==> config.mk <==
export PLATFORM = asap7
export DESIGN_NAME = instr_encoder_flat
export DESIGN_NICKNAME = d
export VERILOG_FILES = /design/src/rtl/oryx_isa_pkg.sv /design/src/rtl/instr_encoder_if.sv /design/src/rtl/instr_fifo.sv /design/src/rtl/instr_encoder.sv /design/src/flat_wrapper.sv
export SDC_FILE = /design/constraint.sdc
export NUM_CORES = 1
export LEC_CHECK = 0
export CAP_MARGIN = 15
export CORE_MARGIN = 1.2
export CORE_UTILIZATION = 45
export CORNER = TC
export DETAILED_ROUTE_END_ITERATION = 8
export DONT_BUFFER_PORTS = 1
export GPL_TIMING_DRIVEN = 1
export SLEW_MARGIN = 40
export SYNTH_ARGS = -nofsm -noshare
export SYNTH_HDL_FRONTEND = slang
export SYNTH_SLANG_ARGS = --single-unit
export TNS_END_PERCENT = 20
==> constraint.sdc <==
# times in ps, capacitances in fF
create_clock -name clk -period 592 [get_ports clk]
set_input_delay 118.4 -clock clk [delete_from_list [all_inputs] [get_ports clk]]
set_output_delay 118.4 -clock clk [all_outputs]
set_load 10 [all_outputs]
==> src/rtl/oryx_isa_pkg.sv <==
// Shared Oryx ISA definitions: instruction field positions, format codes,
// the HALT opcode and the field-packing helper. Also used by control_unit.
package oryx_isa_pkg;

    localparam int OP_MSB     = 31;
    localparam int OP_LSB     = 26;
    localparam int RD_MSB     = 25;
    localparam int RD_LSB     = 21;
    localparam int RS1_MSB    = 20;
    localparam int RS1_LSB    = 16;
    localparam int RS2_MSB    = 15;
    localparam int RS2_LSB    = 11;
    localparam int IMM_MSB    = 15;
    localparam int IMM_LSB    = 0;
    localparam int TARGET_MSB = 25;
    localparam int TARGET_LSB = 0;

    localparam int OP_W     = 6;
    localparam int REG_W    = 5;
    localparam int IMM_W    = 16;
    localparam int TARGET_W = 26;

    typedef enum logic [1:0] {
        FMT_R   = 2'd0,
        FMT_I   = 2'd1,
        FMT_J   = 2'd2,
        FMT_RSV = 2'd3
    } fmt_e;

    localparam logic [OP_W-1:0] OP_HALT = 6'h3F;

    // Packs a field bundle into a 32-bit word; the reserved format packs as J.
    function automatic logic [31:0] encode_instr(
        input fmt_e                fmt,
        input logic [OP_W-1:0]     op,
        input logic [REG_W-1:0]    rd,
        input logic [REG_W-1:0]    rs1,
        input logic [REG_W-1:0]    rs2,
        input logic [IMM_W-1:0]    imm,
        input logic [TARGET_W-1:0] target
    );
        logic [31:0] word;
        word = '0;
        word[OP_MSB:OP_LSB] = op;
        case (fmt)
            FMT_R: begin
                word[RD_MSB:RD_LSB]   = rd;
                word[RS1_MSB:RS1_LSB] = rs1;
                word[RS2_MSB:RS2_LSB] = rs2;
            end
            FMT_I: begin
                word[RD_MSB:RD_LSB]   = rd;
                word[RS1_MSB:RS1_LSB] = rs1;
                word[IMM_MSB:IMM_LSB] = imm;
            end
            default: begin
                word[TARGET_MSB:TARGET_LSB] = target;
            end
        endcase
        return word;
    endfunction

endpackage

==> src/rtl/instr_encoder_if.sv <==
// Field-bundle input, instruction-word output and redirect signals of the
// instruction encoder. master = encoder side, slave = source/decode side.
interface instr_encoder_if;
    import oryx_isa_pkg::*;

    logic                in_valid;
    logic                in_ready;
    logic [1:0]          in_fmt;
    logic [OP_W-1:0]     in_op;
    logic [REG_W-1:0]    in_rd;
    logic [REG_W-1:0]    in_rs1;
    logic [REG_W-1:0]    in_rs2;
    logic [IMM_W-1:0]    in_imm;
    logic [TARGET_W-1:0] in_target;

    logic                ir_valid;
    logic                ir_ready;
    logic [31:0]         ir;
    logic [31:0]         ir_addr;

    logic                flush;
    logic [31:0]         flush_addr;
    logic                halted;
    logic                err;

    modport master (
        input  in_valid, in_fmt, in_op, in_rd, in_rs1, in_rs2, in_imm, in_target,
        input  ir_ready, flush, flush_addr,
        output in_ready, ir_valid, ir, ir_addr, halted, err
    );

    modport slave (
        output in_valid, in_fmt, in_op, in_rd, in_rs1, in_rs2, in_imm, in_target,
        output ir_ready, flush, flush_addr,
        input  in_ready, ir_valid, ir, ir_addr, halted, err
    );

endinterface

==> src/rtl/instr_fifo.sv <==
// Synchronous FIFO with a registered head word and registered empty flag.
// clear empties the FIFO and takes priority over push and pop.
module instr_fifo #(
    parameter int DEPTH = 4,
    parameter int WIDTH = 32
) (
    input  logic             clk,
    input  logic             rst_n,
    input  logic             push,
    input  logic             pop,
    input  logic             clear,
    input  logic [WIDTH-1:0] din,
    output logic [WIDTH-1:0] head,
    output logic             full,
    output logic             empty
);

    localparam int AW = (DEPTH > 1) ? $clog2(DEPTH) : 1;

    logic [WIDTH-1:0] mem [DEPTH];
    logic [AW-1:0]    wr_ptr;
    logic [AW-1:0]    rd_ptr;
    logic [AW-1:0]    rd_ptr_nxt;
    logic [AW:0]      count;
    logic [AW:0]      count_nxt;
    logic             push_ok;
    logic             pop_ok;

    assign full       = (count == (AW+1)'(DEPTH));
    assign push_ok    = push && !full;
    assign pop_ok     = pop && !empty;
    assign rd_ptr_nxt = pop_ok ? rd_ptr + AW'(1) : rd_ptr;
    assign count_nxt  = count + (AW+1)'(push_ok) - (AW+1)'(pop_ok);

    // Storage array write; contents need no reset since count gates reads.
    always_ff @(posedge clk) begin
        if (push_ok && !clear) begin
            mem[wr_ptr] <= din;
        end
    end

    // Pointers, occupancy and the registered head word.
    always_ff @(posedge clk or negedge rst_n) begin
        if (!rst_n) begin
            wr_ptr <= '0;
            rd_ptr <= '0;
            count  <= '0;
            head   <= '0;
            empty  <= 1'b1;
        end else if (clear) begin
            wr_ptr <= '0;
            rd_ptr <= '0;
            count  <= '0;
            head   <= '0;
            empty  <= 1'b1;
        end else begin
            wr_ptr <= push_ok ? wr_ptr + AW'(1) : wr_ptr;
            rd_ptr <= rd_ptr_nxt;
            count  <= count_nxt;
            empty  <= (count_nxt == '0);
            if (push_ok && (rd_ptr_nxt == wr_ptr)) begin
                head <= din;
            end else if (count_nxt != '0) begin
                head <= mem[rd_ptr_nxt];
            end
        end
    end

endmodule

==> src/rtl/instr_encoder.sv <==
// Instruction encoder and issue buffer: packs field bundles into 32-bit words,
// queues them and issues them in order with their byte addresses; input
// closes after a HALT word until flush.
// Optional build macro: INSTR_ENC_CHECK_EN (reserved format dropped, sticky err).
module instr_encoder
    import oryx_isa_pkg::*;
#(
    parameter int          DEPTH     = 4,
    parameter logic [31:0] BASE_ADDR = 32'h0
) (
    input  logic           clk,
    input  logic           rst_n,
    instr_encoder_if.master bus
);

    localparam logic [0:0] ST_RUN  = 1'b0;
    localparam logic [0:0] ST_HALT = 1'b1;

    logic [0:0]  state;
    fmt_e        fmt;
    logic [31:0] word;
    logic        accept;
    logic        rsv_drop;
    logic        push;
    logic        pop;
    logic        fifo_full;
    logic        fifo_empty;

    assign fmt  = fmt_e'(bus.in_fmt);
    assign word = encode_instr(fmt, bus.in_op, bus.in_rd, bus.in_rs1, bus.in_rs2,
                               bus.in_imm, bus.in_target);

`ifdef INSTR_ENC_CHECK_EN
    assign rsv_drop = (fmt == FMT_RSV);
`else
    assign rsv_drop = 1'b0;
`endif

    assign accept = bus.in_valid && bus.in_ready && !bus.flush;
    assign push   = accept && !rsv_drop;
    assign pop    = !fifo_empty && bus.ir_ready && !bus.flush;

    assign bus.in_ready = !fifo_full && (state == ST_RUN);
    assign bus.ir_valid = !fifo_empty;
    assign bus.halted   = (state == ST_HALT);

    instr_fifo #(
        .DEPTH (DEPTH),
        .WIDTH (32)
    ) u_fifo (
        .clk   (clk),
        .rst_n (rst_n),
        .push  (push),
        .pop   (pop),
        .clear (bus.flush),
        .din   (word),
        .head  (bus.ir),
        .full  (fifo_full),
        .empty (fifo_empty)
    );

    // RUN/HALT control: a pushed HALT word closes input, only flush reopens it.
    always_ff @(posedge clk or negedge rst_n) begin
        if (!rst_n) begin
            state <= ST_RUN;
        end else if (bus.flush) begin
            state <= ST_RUN;
        end else if (push && (bus.in_op == OP_HALT)) begin
            state <= ST_HALT;
        end
    end

    // Issue address: redirected by flush, otherwise steps by 4 per issued word.
    always_ff @(posedge clk or negedge rst_n) begin
        if (!rst_n) begin
            bus.ir_addr <= BASE_ADDR;
        end else if (bus.flush) begin
            bus.ir_addr <= bus.flush_addr;
        end else if (pop) begin
            bus.ir_addr <= bus.ir_addr + 32'd4;
        end
    end

`ifdef INSTR_ENC_CHECK_EN
    // Sticky error on any accepted reserved-format bundle; survives flush.
    always_ff @(posedge clk or negedge rst_n) begin
        if (!rst_n) begin
            bus.err <= 1'b0;
        end else if (accept && (fmt == FMT_RSV)) begin
            bus.err <= 1'b1;
        end
    end
`else
    assign bus.err = 1'b0;
`endif

endmodule

==> src/flat_wrapper.sv <==
// flat-port wrapper written by rule: the top's interface ports become plain ports
module instr_encoder_flat import oryx_isa_pkg::*;
#(
    parameter int          DEPTH     = 4,
    parameter logic [31:0] BASE_ADDR = 32'h0
)
  (clk, rst_n, bus_in_valid, bus_in_fmt, bus_in_op, bus_in_rd, bus_in_rs1, bus_in_rs2, bus_in_imm, bus_in_target, bus_ir_ready, bus_flush, bus_flush_addr, bus_in_ready, bus_ir_valid, bus_ir, bus_ir_addr, bus_halted, bus_err);
  instr_encoder_if bus_i ();
  input  logic clk;
  input  logic rst_n;
  input wire logic [$bits(bus_i.in_valid)-1:0] bus_in_valid;
  input wire logic [$bits(bus_i.in_fmt)-1:0] bus_in_fmt;
  input wire logic [$bits(bus_i.in_op)-1:0] bus_in_op;
  input wire logic [$bits(bus_i.in_rd)-1:0] bus_in_rd;
  input wire logic [$bits(bus_i.in_rs1)-1:0] bus_in_rs1;
  input wire logic [$bits(bus_i.in_rs2)-1:0] bus_in_rs2;
  input wire logic [$bits(bus_i.in_imm)-1:0] bus_in_imm;
  input wire logic [$bits(bus_i.in_target)-1:0] bus_in_target;
  input wire logic [$bits(bus_i.ir_ready)-1:0] bus_ir_ready;
  input wire logic [$bits(bus_i.flush)-1:0] bus_flush;
  input wire logic [$bits(bus_i.flush_addr)-1:0] bus_flush_addr;
  output wire logic [$bits(bus_i.in_ready)-1:0] bus_in_ready;
  output wire logic [$bits(bus_i.ir_valid)-1:0] bus_ir_valid;
  output wire logic [$bits(bus_i.ir)-1:0] bus_ir;
  output wire logic [$bits(bus_i.ir_addr)-1:0] bus_ir_addr;
  output wire logic [$bits(bus_i.halted)-1:0] bus_halted;
  output wire logic [$bits(bus_i.err)-1:0] bus_err;
  assign bus_i.in_valid = bus_in_valid;
  assign bus_i.in_fmt = bus_in_fmt;
  assign bus_i.in_op = bus_in_op;
  assign bus_i.in_rd = bus_in_rd;
  assign bus_i.in_rs1 = bus_in_rs1;
  assign bus_i.in_rs2 = bus_in_rs2;
  assign bus_i.in_imm = bus_in_imm;
  assign bus_i.in_target = bus_in_target;
  assign bus_i.ir_ready = bus_ir_ready;
  assign bus_i.flush = bus_flush;
  assign bus_i.flush_addr = bus_flush_addr;
  assign bus_in_ready = bus_i.in_ready;
  assign bus_ir_valid = bus_i.ir_valid;
  assign bus_ir = bus_i.ir;
  assign bus_ir_addr = bus_i.ir_addr;
  assign bus_halted = bus_i.halted;
  assign bus_err = bus_i.err;
  instr_encoder #(.DEPTH(DEPTH), .BASE_ADDR(BASE_ADDR)) u_core (.clk(clk), .rst_n(rst_n), .bus(bus_i));
endmodule
==> summary.txt, run 1 <==
Global routing
  • Overall Global Routing Usage: 10.1%
  • Via count of the first global-routing pass: 10300
  • Largest net degree at the start of global routing: 74
  • GRT Residual Overflow: 0
  • Wire length of the first global-routing pass: 5880 um

STA
  • Least-Margin Pin Slew: 154 ps
  • Maximum frequency from static timing analysis: 2030 MHz
  • Number of hold violations in the final report: 0
  • Final Cycle Share: 83.1%
  • Setup repair after global routing missed its margin: false
  • TNS Setup: 0 ps
  • Worst relative slew slack: 51.8%
  • Layout Skew: 7.82 ps
  • Final critical path time including I/O delays and setup: 492 ps
  • Setup Viol. Count Final: 0
  • Final slew viol count: 0

CTS
  • Total clock sinks: 201
  • Clock tree from TritonCTS: built
  • Number of buffers created by CTS: 25
  • Clock transition time at the flip-flop clock pins of the worst setup and hold paths: 16 ps
  • Gates resized, CTS repair: 0
  • CTS HTree Levels: 1
  • Clock root buffer: BUFx4
  • Clock insertion delay at the later pin of the skew report: 99 ps
  • Deepest clock path buffer count: 3

Place
  • GP Congestion: 0.558
  • Total half-perimeter wirelength after legalization and detailed placement: 2630 um
  • Post-Place Cells: 1436
  • Standard cell area after detailed placement: 167 um2
  • Buffers on Ports: 0

Cells and area
  • Fillers: 1914
  • Most used cells in the layout excluding fill and tap cells: 168 x NAND2x1, 157 x OA21x2, 139 x INVx1
  • Ratio of cells with drive above 1 in the final layout: 31.5%
  • Most common cell after layout, fill and taps aside: NAND2x1
  • Final standard cell area without fillers: 174 um2
  • Area occupied by registers: 65.0 um2
  • Area occupied by multi-input gates: 85.9 um2
  • Number of standard cells in the final layout excluding fillers: 1486
  • Nets@finish: 1432
  • N_diodes: 0
  • Synth-to-Final Area Change: 6.13%

Status
  • Status: finished clean

Detailed routing
  • Routed Antenna Nets: 0
  • 1st-pass router iterations: 4
  • Initial DRC count: 164
  • Vias post-DR: 11500
  • Per-cell via count in the routed design: 7.74
  • Avg WL per Cell: 2.66 um
  • Final wirelength: 3960 um
  • Remaining routing DRC violations: 0

Worst setup path
  • Largest stage delay on the critical path: 77 ps
  • Crit path launch type: flip-flop
  • Crit path launch: u_core.u_fifo.count[0]
  • Start of the worst register-to-register path: u_core.u_fifo.count[0]
  • Required time of the critical path: 680 ps
  • Maximum fanout encountered on the critical timing path: 33
  • Kind of cell adding the most delay to the critical path: compound AO/OA/AOI/OAI gates
  • Critical path buffers and inverters: 2
  • Worst EP arrival: 580 ps
  • Cells traversed along the worst timing path: NAND2x1 > OAI21x1 > INVx1 > AO21x1 > AO21x1 > FAx1 > XNOR2x2 > XNOR2x2 > OR3x1 > AOI21x1 > BUFx3 > OA21x2 > AOI211x1 > OA21x2
  • Crit. End Element: flip-flop
  • Classification of the worst setup path: reg2reg
  • Critical path's slowest cell: DFFASRHQNx1

Yosys
  • Top flip-flop cell by instance count after synthesis: DFFHQNx1
  • Share of synthesized registers carrying an async set or reset: 36.3%
  • Synthesized flop and latch total: 201
  • Yosys warning total: 1
  • Netlist cell types: 32
  • Average instance area after synthesis: 0.127 um2
  • Number of instances in the synthesized netlist: 1292
  • Sequential-to-total area share from yosys stat: 39.6%
  • Post-Syn Area: 164 um2

Power
  • Worst supply voltage drop on vdd: 4.58 mV
  • Pleak: 137 nW
  • PD cells: 10900 mW/mm2

Floorplan
  • Initial core utilization: 45.7%
  • Number of primary I/O pins: 170
  • Area enclosed by the die boundary: 462 um2
  • Die H: 21.5 um
  • Horizontal extent of the die: 21.5 um
  • Row cnt: 70
  • Core Area: 359 um2

Worst hold path
  • Worst hold path class: in2async

Flow run
  • Maximum Capacitance Violations: 0
==> worst paths after layout <==
check                                      endpoint  slack [ps]  depth (start not counted)
setup / recovery             u_core.u_fifo.head[28]         100                         14
hold reg to reg            u_core.u_fifo.mem[1][28]          65                          2
min in group clk             u_core.bus.ir_addr[22]          23                          1
setup reg to reg             u_core.u_fifo.head[28]         100                         14
max in group asynchronous       u_core.u_fifo.empty         515                          0
hold / removal               u_core.u_fifo.head[20]           7                          0
==> power by group <==
part	switching [mW]	internal [mW]	leakage [nW]
combinational	0.446	0.390	88.8
clock	0.143	0.168	7.05
sequential	0.113	0.635	41.1
total	0.702	1.19	137
==> synth_stat cells, types with 3 or more instances <==
cell | number | area share, %
NAND2x1 | 168 | 9.0
OA21x2 | 157 | 9.8
INVx1 | 139 | 3.7
DFFHQNx1 | 128 | 23
AO21x1 | 100 | 5.3
BUFx2 | 91 | 4.0
AND2x2 | 89 | 4.7
OR3x1 | 81 | 4.3
DFFASRHQNx1 | 73 | 17
OA211x2 | 62 | 4.4
AOI21x1 | 33 | 2.3
NOR2x1 | 33 | 1.8
AOI211x1 | 32 | 3.4
XNOR2x2 | 27 | 2.6
AND3x1 | 15 | 0.80
AND4x1 | 14 | 0.87
AO22x1 | 12 | 0.96
OR4x1 | 9 | 0.56
OR2x2 | 7 | 0.37
BUFx3 | 5 | 0.27
OAI21x1 | 4 | 0.28
OR5x1 | 3 | 0.21
==> cell families after synthesis <==
group           share of synthesized area [%]
buf+inv                                  8.04
fa+ha+maj                               0.124
simple gates                             22.7
other cells                            0.0533
compound gates                           26.8
flops                                    39.6
xor+xnor                                 2.74
==> per-stage QoR <==
| stage | worst slack [ps] | util [%] | hold WS [ps] | power (mW) |
|---|---|---|---|---|
| 2_1_floorplan | 59.4 | - | 63.3 | 1.52 |
| 3_3_place_gp | 63.5 | 46.3 | 64.5 | 1.58 |
| 3_5_place_dp | 56.0 | 46.6 | 64.5 | 1.59 |
| 4_1_cts | 103 | 48.2 | 0.211 | 1.90 |
| 5_1_grt | 85.3 | 48.5 | 0.0116 | 1.96 |
| 6_report | 100 | 48.5 | 6.54 | 1.90 |
==> layout make-up <==
cell class / count / share of cell area, %
Multi-Input combinational cell: 853 / 49.3
Sequential cell: 201 / 37.3
Inverter: 140 / 3.53
Clock buffer: 43 / 3.20
Timing Repair Buffer: 34 / 2.44
Tap cell: 140 / 2.34
Tie cell: 74 / 1.86
Clock inverter: 1 / 0.0251
==> sequential cells by signal, summed over array words and instances, names as in the netlist <==
name,cells
u_core.u_fifo.count,3
u_core.u_fifo.head,32
u_core.u_fifo.rd_ptr,2
u_core.u_fifo.wr_ptr,2
u_core.u_fifo.mem,128
u_core.u_fifo.empty,1
u_core.bus.halted,1
u_core.bus.ir_addr,32
==> per-layer routing <==
| metal | up-vias | GRT usage (%) | wire, um |
|---|---|---|---|
| M7 | - | 0 | 0 |
| M6 | 0 | 0 | 0 |
| M5 | 0 | 1.90 | 99 |
| M4 | 111 | 3.08 | 407 |
| M3 | 647 | 19.2 | 1770 |
| M2 | 6424 | 25.0 | 1690 |
| M1 | 4317 | - | - |
==> what timing repair did <==
item                      in CTS  in global routing
hold endpoints to repair       1                  7
setup buffers                  0                  0
hold buffers                   1                  1
Power figures use the tool's default switching activity.
==> run 2: changes to the inputs <==
ABC_AREA = 1   (was not set)
clock period = 430 ps   (was 592 ps; I/O delays follow)
==> run 2 against run 1 <==
  * Critical path depth decreased by 1
  * Sequential power increased by 36%
  * Final area increased by 15%
  * Critical endpoint is now u_core.u_fifo.head[25]
  * Largest cell class unchanged
  * Largest power group unchanged
==> summary.txt, run 2 <==
Detailed routing
  • 1st-pass router iterations: 4 (unchanged)
  • Avg WL per Cell: 2.33 um (-13%)
  • Vias post-DR: 12400 (+7.7%)
  • Remaining routing DRC violations: 0 (unchanged)
  • Per-cell via count in the routed design: 7.13 (-7.8%)
  • Routed Antenna Nets: 0 (unchanged)
  • Final wirelength: 4040 um (+2.0%)
  • Initial DRC count: 133 (-19%)

Flow run
  • Maximum Capacitance Violations: 0 (unchanged)

STA
  • Worst relative slew slack: 56.7% (+4.9 points)
  • Setup Viol. Count Final: 0 (unchanged)
  • Final Cycle Share: 92.3% (+9.3 points)
  • Number of hold violations in the final report: 0 (unchanged)
  • Setup repair after global routing missed its margin: false
  • Final critical path time including I/O delays and setup: 397 ps (-94.6 ps)
  • Final slew viol count: 0 (unchanged)
  • TNS Setup: 0 ps (unchanged)
  • Fin Hold WS: 7.36 ps (+0.815 ps)
  • Least-Margin Pin Slew: 139 ps (-15.6 ps)
  • Layout Skew: 8.57 ps (+0.755 ps)
  • Maximum frequency from static timing analysis: 2520 MHz (+24%)

CTS
  • Clock root buffer: BUFx4
  • Deepest clock path buffer count: 3 (unchanged)
  • Post-CTS repair timing setup buffer count: 0 (unchanged)
  • Clock tree from TritonCTS: built
  • Hold buffer count at cts: 38 (+37)
  • Clock insertion delay at the later pin of the skew report: 101 ps (+2 ps)
  • Total clock sinks: 201 (unchanged)
  • Clock transition time at the flip-flop clock pins of the worst setup and hold paths: 16 ps (about the same)
  • CTS HTree Levels: 1 (unchanged)
  • Number of buffers created by CTS: 26 (+4.0%)

Power
  • Sum of internal, switching and leakage power: 2.87 mW (+52%)
  • Net switching component of the power: 1.23 mW (+75%)
  • Flop pwr share: 35.6% (-3.9 points)
  • Clock power share: 17.2% (+0.8 points)
  • Worst supply voltage drop on vdd: 4.08 mV (-11%)
  • Pleak: 144 nW (+5.1%)
  • Design internal power: 1.64 mW (+38%)
  • Fraction of power spent switching nets: 42.8% (+5.7 points)
  • Share of power burned in combinational logic: 47.2% (+3.1 points)
  • PD cells: 14400 mW/mm2 (+32%)

Worst setup path
  • Crit path launch type: flip-flop
  • Required time of the critical path: 508 ps (-172 ps)
  • Start of the worst register-to-register path: u_core.u_fifo.count[2]
  • Crit. End Element: flip-flop
  • Cell depth of the worst flop-to-flop path: 13 (-1)
  • Worst EP arrival: 475 ps (-105 ps)
  • Maximum fanout encountered on the critical timing path: 32 (-3.0%)
  • Slack of the worst reg-to-reg path: 33 ps (-67 ps)
  • Critical R2R Capture: u_core.u_fifo.head[25]
  • Classification of the worst setup path: reg2reg
  • Endpoint of the worst setup timing path: u_core.u_fifo.head[25]
  • Crit path launch: u_core.u_fifo.count[2]

Cells and area
  • Largest register FFs: 128 (unchanged)
  • Synth-to-Final Area Change: 9.08%
  • Final standard cell area without fillers: 200 um2 (+15%)
  • N_diodes: 0 (unchanged)
  • Most used cells in the layout excluding fill and tap cells: 263 x NOR2x1, 252 x INVx1, 148 x AO21x1
  • Nets@finish: 1672 (+17%)
  • Area occupied by registers: 65.0 um2 (unchanged)
  • Top reg by flops: u_core.u_fifo.mem
  • Ratio of cells with drive above 1 in the final layout: 12.7% (-19 points)
  • Most common cell after layout, fill and taps aside: NOR2x1
  • Fillers: 2100 (+9.7%)
  • Share of the core filled with cells in the final layout: 49.7% (+1.2 points)
  • Area occupied by multi-input gates: 99.8 um2 (+16%)
  • Registers with the most flip-flops: u_core.u_fifo.mem x128, u_core.bus.ir_addr x32, u_core.u_fifo.head x32

Place
  • GP Congestion: 0.537 (-3.7%)
  • Total half-perimeter wirelength after legalization and detailed placement: 2600 um (-1.3%)
  • Buffers on Ports: 0 (unchanged)
  • Standard cell area after detailed placement: 189 um2 (+13%)

Yosys
  • Share of the synthesized area in the top cell type: 20.3% (-2.4 points)
  • Number of instances in the synthesized netlist: 1466 (+13%)
  • Netlist cell types: 34 (+6.3%)
  • Sequential-to-total area share from yosys stat: 35.4% (-4.2 points)
  • Commonest cells in the synthesized netlist: 263 x NOR2x1, 252 x INVx1, 148 x AO21x1, 128 x DFFHQNx1, 121 x OAI21x1
  • Share of synthesized registers carrying an async set or reset: 36.3% (unchanged)
  • Yosys warning total: 1 (unchanged)
  • Top flip-flop cell by instance count after synthesis: DFFHQNx1
  • Post-Syn Area: 183 um2 (+12%)
  • Post-synthesis cell type with the largest combined area: DFFHQNx1
  • Most used standard cell by instance count after synthesis: NOR2x1
  • Synthesized flop and latch total: 201 (unchanged)
  • Average instance area after synthesis: 0.125 um2 (-1.5%)
  • Synth top area cells: DFFHQNx1 20%, DFFASRHQNx1 15%, NOR2x1 13%, NAND3x1 9.3%, OAI21x1 7.7%

Floorplan
  • Die H: 22.6 um (+5.1%)
  • Number of primary I/O pins: 170 (unchanged)
  • Area enclosed by the die boundary: 510 um2 (+10%)
  • Row cnt: 74 (+5.7%)
  • Initial core utilization: 45.6% (-0.12 points)
  • Core Area: 402 um2 (+12%)
  • Horizontal extent of the die: 22.6 um (+5.1%)

Global routing
  • Overall Global Routing Usage: 9.46% (-0.59 points)
  • Largest net degree at the start of global routing: 74 (unchanged)
  • GRT Residual Overflow: 0 (unchanged)
  • Via count of the first global-routing pass: 11400 (+11%)
  • Wire length of the first global-routing pass: 6210 um (+5.5%)

Worst hold path
  • Worst hold path class: in2reg

Status
  • Status: finished clean
==> run 2: changes by cell type in the layout (fill, tap and decap cells not counted), moves of 31 or more <==
cell	before	now
AND2x2	89	10
AO21x1	100	148
AOI211x1	32	1
AOI21x1	33	81
BUFx2	17	66
INVx1	139	252
NAND2x1	168	36
NAND3x1	0	106
NOR2x1	33	263
NOR3x1	0	39
OA211x2	62	0
OA21x2	157	17
OAI21x1	4	121
OR3x1	81	6
==> run 2: final cells by class <==
type | count | share of cell area, %
sequential | 201 | 32.5
timing repair buffer | 102 | 4.85
clock inverter | 1 | 0.0219
clock buffer | 47 | 3.40
multi-input combinational | 909 | 49.9
tap | 148 | 2.16
tie | 74 | 1.62
inverter | 255 | 5.62
==> run 2: how the worst min path moves through the flow <==
stage / slack (ps) / startpoint / end / cells past startpoint
after floorplan: 59 / rst_n / u_core.u_fifo.empty / 0
after global placement: 66 / rst_n / u_core.bus.ir_addr[14] / 0
after detailed placement: 66 / rst_n / u_core.bus.ir_addr[14] / 0
after CTS: 1 / bus_flush_addr[16] / u_core.bus.ir_addr[16] / 2
after global routing: -0.2 / bus_flush_addr[15] / u_core.bus.ir_addr[15] / 3
final: 7 / bus_flush_addr[26] / u_core.bus.ir_addr[26] / 3
==> run 2: worst max-delay path: stages, from the launching register on <==
cell and delay, ps:
DFFASRHQNx1 71, INVx1 18, NAND2x1 12, OAI21x1 24
NOR3x1 26, OAI21x1 32, FAx1 44, INVx1 20
NAND2x1 20, INVx1 14, OAI21x1 13, OAI21x1 14
BUFx10 39, OAI21x1 19
==> run 2: per-layer routing <==
metal / global-route usage, % / wire [um]
M5: 2.27 / 151
M3: 19.6 / 1950
M4: 2.05 / 325
M7: 0 / 0
M2: 22.0 / 1610
M6: 0 / 0
==> run 2: cell families (layout without fill, tap and decap cells) <==
family,after synthesis,after routing,share of synthesized area [%]
AOI/OAI and AO/OA,405,405,23.7
xor gates and xnor gates,18,18,1.57
adders and majority gates,1,1,0.111
buffers and inverters,354,405,10.1
DFF,201,201,35.4
other,2,74,0.0477
and+or+nand+nor,485,485,29.0
==> run 2: power groups by stage <==
stage / logic [mW] / clock network, mW / registers [mW]
2_1_floorplan: 1.23 / 0 / 1.03
3_3_place_gp: 1.34 / 0 / 1.04
3_5_place_dp: 1.35 / 0 / 1.04
4_1_cts: 1.36 / 0.502 / 1.02
5_1_grt: 1.43 / 0.522 / 1.03
6_report: 1.36 / 0.495 / 1.02
==> run 2: through the flow <==
step / setup slack, ps / cells
5_1_grt: 9.30 / 1737
4_1_cts: 34.2 / 1718
3_5_place_dp: 4.44 / 1632
3_3_place_gp: 8.86 / 1632
6_report: 32.9 / 1737
2_1_floorplan: -31.7 / 1538
==> run 3: changes to the inputs <==
ABC_AREA = not set   (was 1)
CORE_MARGIN = not set   (was 1.2)
==> run 3 against run 2 <==
  * Maximum frequency down 11%
  * Routed wire length down 0.99%
  * Combinational power down 11%
  * The flow now finishes with violations (setup timing)
  * First-iteration DRC count up 120%
  * Clock skew up 0.26 ps
  * Die area down 13%
  * Total power down 4.7%
==> summary.txt, run 3 (synthesis results as in run 1) <==
STA
  • Final slew viol count: 0 (unchanged)
  • Layout Skew: 8.83 ps (+0.258 ps)
  • Setup Viol. Count Final: 32 (+32)
  • Final worst-path setup slack: -16.2 ps (-49.1 ps)
  • Final critical path time including I/O delays and setup: 446 ps (+49.1 ps)
  • Maximum frequency from static timing analysis: 2240 MHz (-11%)
  • Number of hold violations in the final report: 0 (unchanged)
  • Least-Margin Pin Slew: 174 ps (+35.8 ps)
  • Final Cycle Share: 104% (+11 points)
  • Worst relative slew slack: 45.5% (-11 points)
  • Setup repair after global routing missed its margin: true
  • Fin Hold WS: 6.22 ps (-1.14 ps)

Cells and area
  • Share of the core filled with cells in the final layout: 50.3% (+0.59 points)
  • Nets@finish: 1506 (-9.9%)
  • Largest register FFs: 128 (unchanged)
  • Synth-to-Final Area Change: 10.4%
  • N_diodes: 0 (unchanged)
  • Most common cell after layout, fill and taps aside: NAND2x1
  • Registers with the most flip-flops: u_core.u_fifo.mem x128, u_core.bus.ir_addr x32, u_core.u_fifo.head x32
  • Ratio of cells with drive above 1 in the final layout: 35.6% (+23 points)
  • Most used cells in the layout excluding fill and tap cells: 167 x NAND2x1, 157 x OA21x2, 138 x INVx1
  • Top reg by flops: u_core.u_fifo.mem

Detailed routing
  • Routed Antenna Nets: 0 (unchanged)
  • Vias post-DR: 11900 (-3.9%)
  • M2 Routed Length: 1750 um (+8.6%)
  • Remaining routing DRC violations: 0 (unchanged)
  • Final wirelength: 4000 um (-0.99%)
  • 1st-pass router iterations: 4 (unchanged)
  • Avg WL per Cell: 2.56 um (+10%)
  • M3 wirelength from detailed routing: 1720 um (-12%)
  • Initial DRC count: 294 (+120%)
  • Per-cell via count in the routed design: 7.61 (+6.8%)
  • M4 Wirelength: 432 um (+33%)

CTS
  • Clock insertion delay at the later pin of the skew report: 102 ps (about the same)
  • CTS HTree Levels: 1 (unchanged)
  • Deepest clock path buffer count: 3 (unchanged)
  • Total clock sinks: 201 (unchanged)
  • Clock transition time at the flip-flop clock pins of the worst setup and hold paths: 16 ps (about the same)
  • Clock root buffer: BUFx4
  • Clock tree from TritonCTS: built
  • Number of buffers created by CTS: 26 (unchanged)

Worst setup path
  • Maximum fanout encountered on the critical timing path: 17 (-47%)
  • Crit path launch type: flip-flop
  • Worst EP arrival: 525 ps (+50 ps)
  • Required time of the critical path: 509 ps (about the same)
  • Classification of the worst setup path: reg2reg
  • Crit. End Element: flip-flop

Power
  • Pleak: 145 nW (+0.58%)
  • Sum of internal, switching and leakage power: 2.74 mW (-4.7%)
  • PD cells: 15100 mW/mm2 (+5.3%)
  • Worst supply voltage drop on vdd: 4.36 mV (+6.9%)

Floorplan
  • Area enclosed by the die boundary: 445 um2 (-13%)
  • Die H: 21.1 um (-6.6%)
  • Core Area: 360 um2 (-10%)
  • Row cnt: 70 (-5.4%)
  • Initial core utilization: 45.6% (about the same)
  • Horizontal extent of the die: 21.1 um (-6.6%)
  • Number of primary I/O pins: 170 (unchanged)

Status
  • Failing checks: setup timing
  • Status: finished, violations left

Worst hold path
  • Worst hold path class: in2async

Place
  • Worst slack at placement: -22.6 ps (-27.1 ps)
  • Buffers on Ports: 0 (unchanged)
  • Total half-perimeter wirelength after legalization and detailed placement: 2650 um (+2.0%)
  • GP Congestion: 0.565 (+5.2%)

Global routing
  • Largest net degree at the start of global routing: 74 (unchanged)
  • Wire length of the first global-routing pass: 5940 um (-4.3%)
  • Overall Global Routing Usage: 10.3% (+0.87 points)
  • Via count of the first global-routing pass: 10300 (-9.2%)
  • GRT Residual Overflow: 0 (unchanged)

Flow run
  • Maximum Capacitance Violations: 0 (unchanged)
run 3: worst paths after layout:
path / startpoint / endpoint / slack [ps] / cells after the start
hold reg to reg: u_core.u_fifo.mem[1][28] / u_core.u_fifo.mem[1][28] / 65 / 2
hold / removal: rst_n / u_core.bus.ir_addr[11] / 6 / 2
min in group clk: bus_in_op[5] / u_core.bus.halted / 7 / 2
max in group asynchronous: rst_n / u_core.u_fifo.empty / 347 / 2
setup / recovery: u_core.u_fifo.count[1] / u_core.u_fifo.head[8] / -16 / 13
setup reg to reg: u_core.u_fifo.count[1] / u_core.u_fifo.head[8] / -16 / 13
run 3: per-layer routing:
layer | up-vias | share of wire, % | track usage [%]
M1 | 4468 | - | -
M2 | 6604 | 44 | 26.9
M3 | 709 | 43 | 18.5
M4 | 119 | 11 | 3.67
M5 | 2 | 2.4 | 1.87
M6 | 0 | 0 | 0
M7 | - | 0 | 0
run 3: through the flow:
stage	cells	TNS [ps]	instance area, um2
floorplan	1364	-1802	168
global placement	1454	-460	170
detailed placement	1454	-616	170
CTS	1529	-481	179
global route	1563	-930	181
finish	1563	-401	181
run 3: what timing repair did:
item	CTS	global route
pin swaps	1	21
hold buffers	26	33
hold endpoints to repair	106	31
endpoints found under the setup margin	32	32
setup buffers	1	1
run 3: report_power, final:
| group | internal [mW] | switching (mW) |
|---|---|---|
| clock | 0.288 | 0.210 |
| sequential | 0.874 | 0.154 |
| combinational | 0.578 | 0.636 |
run 3: final cells by class:
cell class | instances | area, um2
Clock inverter | 4 | 0.262
Clock buffer | 44 | 6.62
Multi-Input combinational cell | 853 | 86.1
Timing Repair Buffer | 107 | 9.77
Sequential cell | 201 | 65.0
Inverter | 140 | 6.18
Tap cell | 140 | 4.08
Fill cell | 1889 | 179
Tie cell | 74 | 3.24
run 3: critical path: stages (launching register included):
cell and delay [ps]:
DFFASRHQNx1 65, NAND2x1 21, OAI21x1 18, OR3x1 35, AO21x1 28, FAx1 25
XNOR2x2 41, XNOR2x2 30, OR3x1 33, AOI21x1 27, NOR2x2 22, BUFx12f 25
AOI211x1 19, OA21x2 28
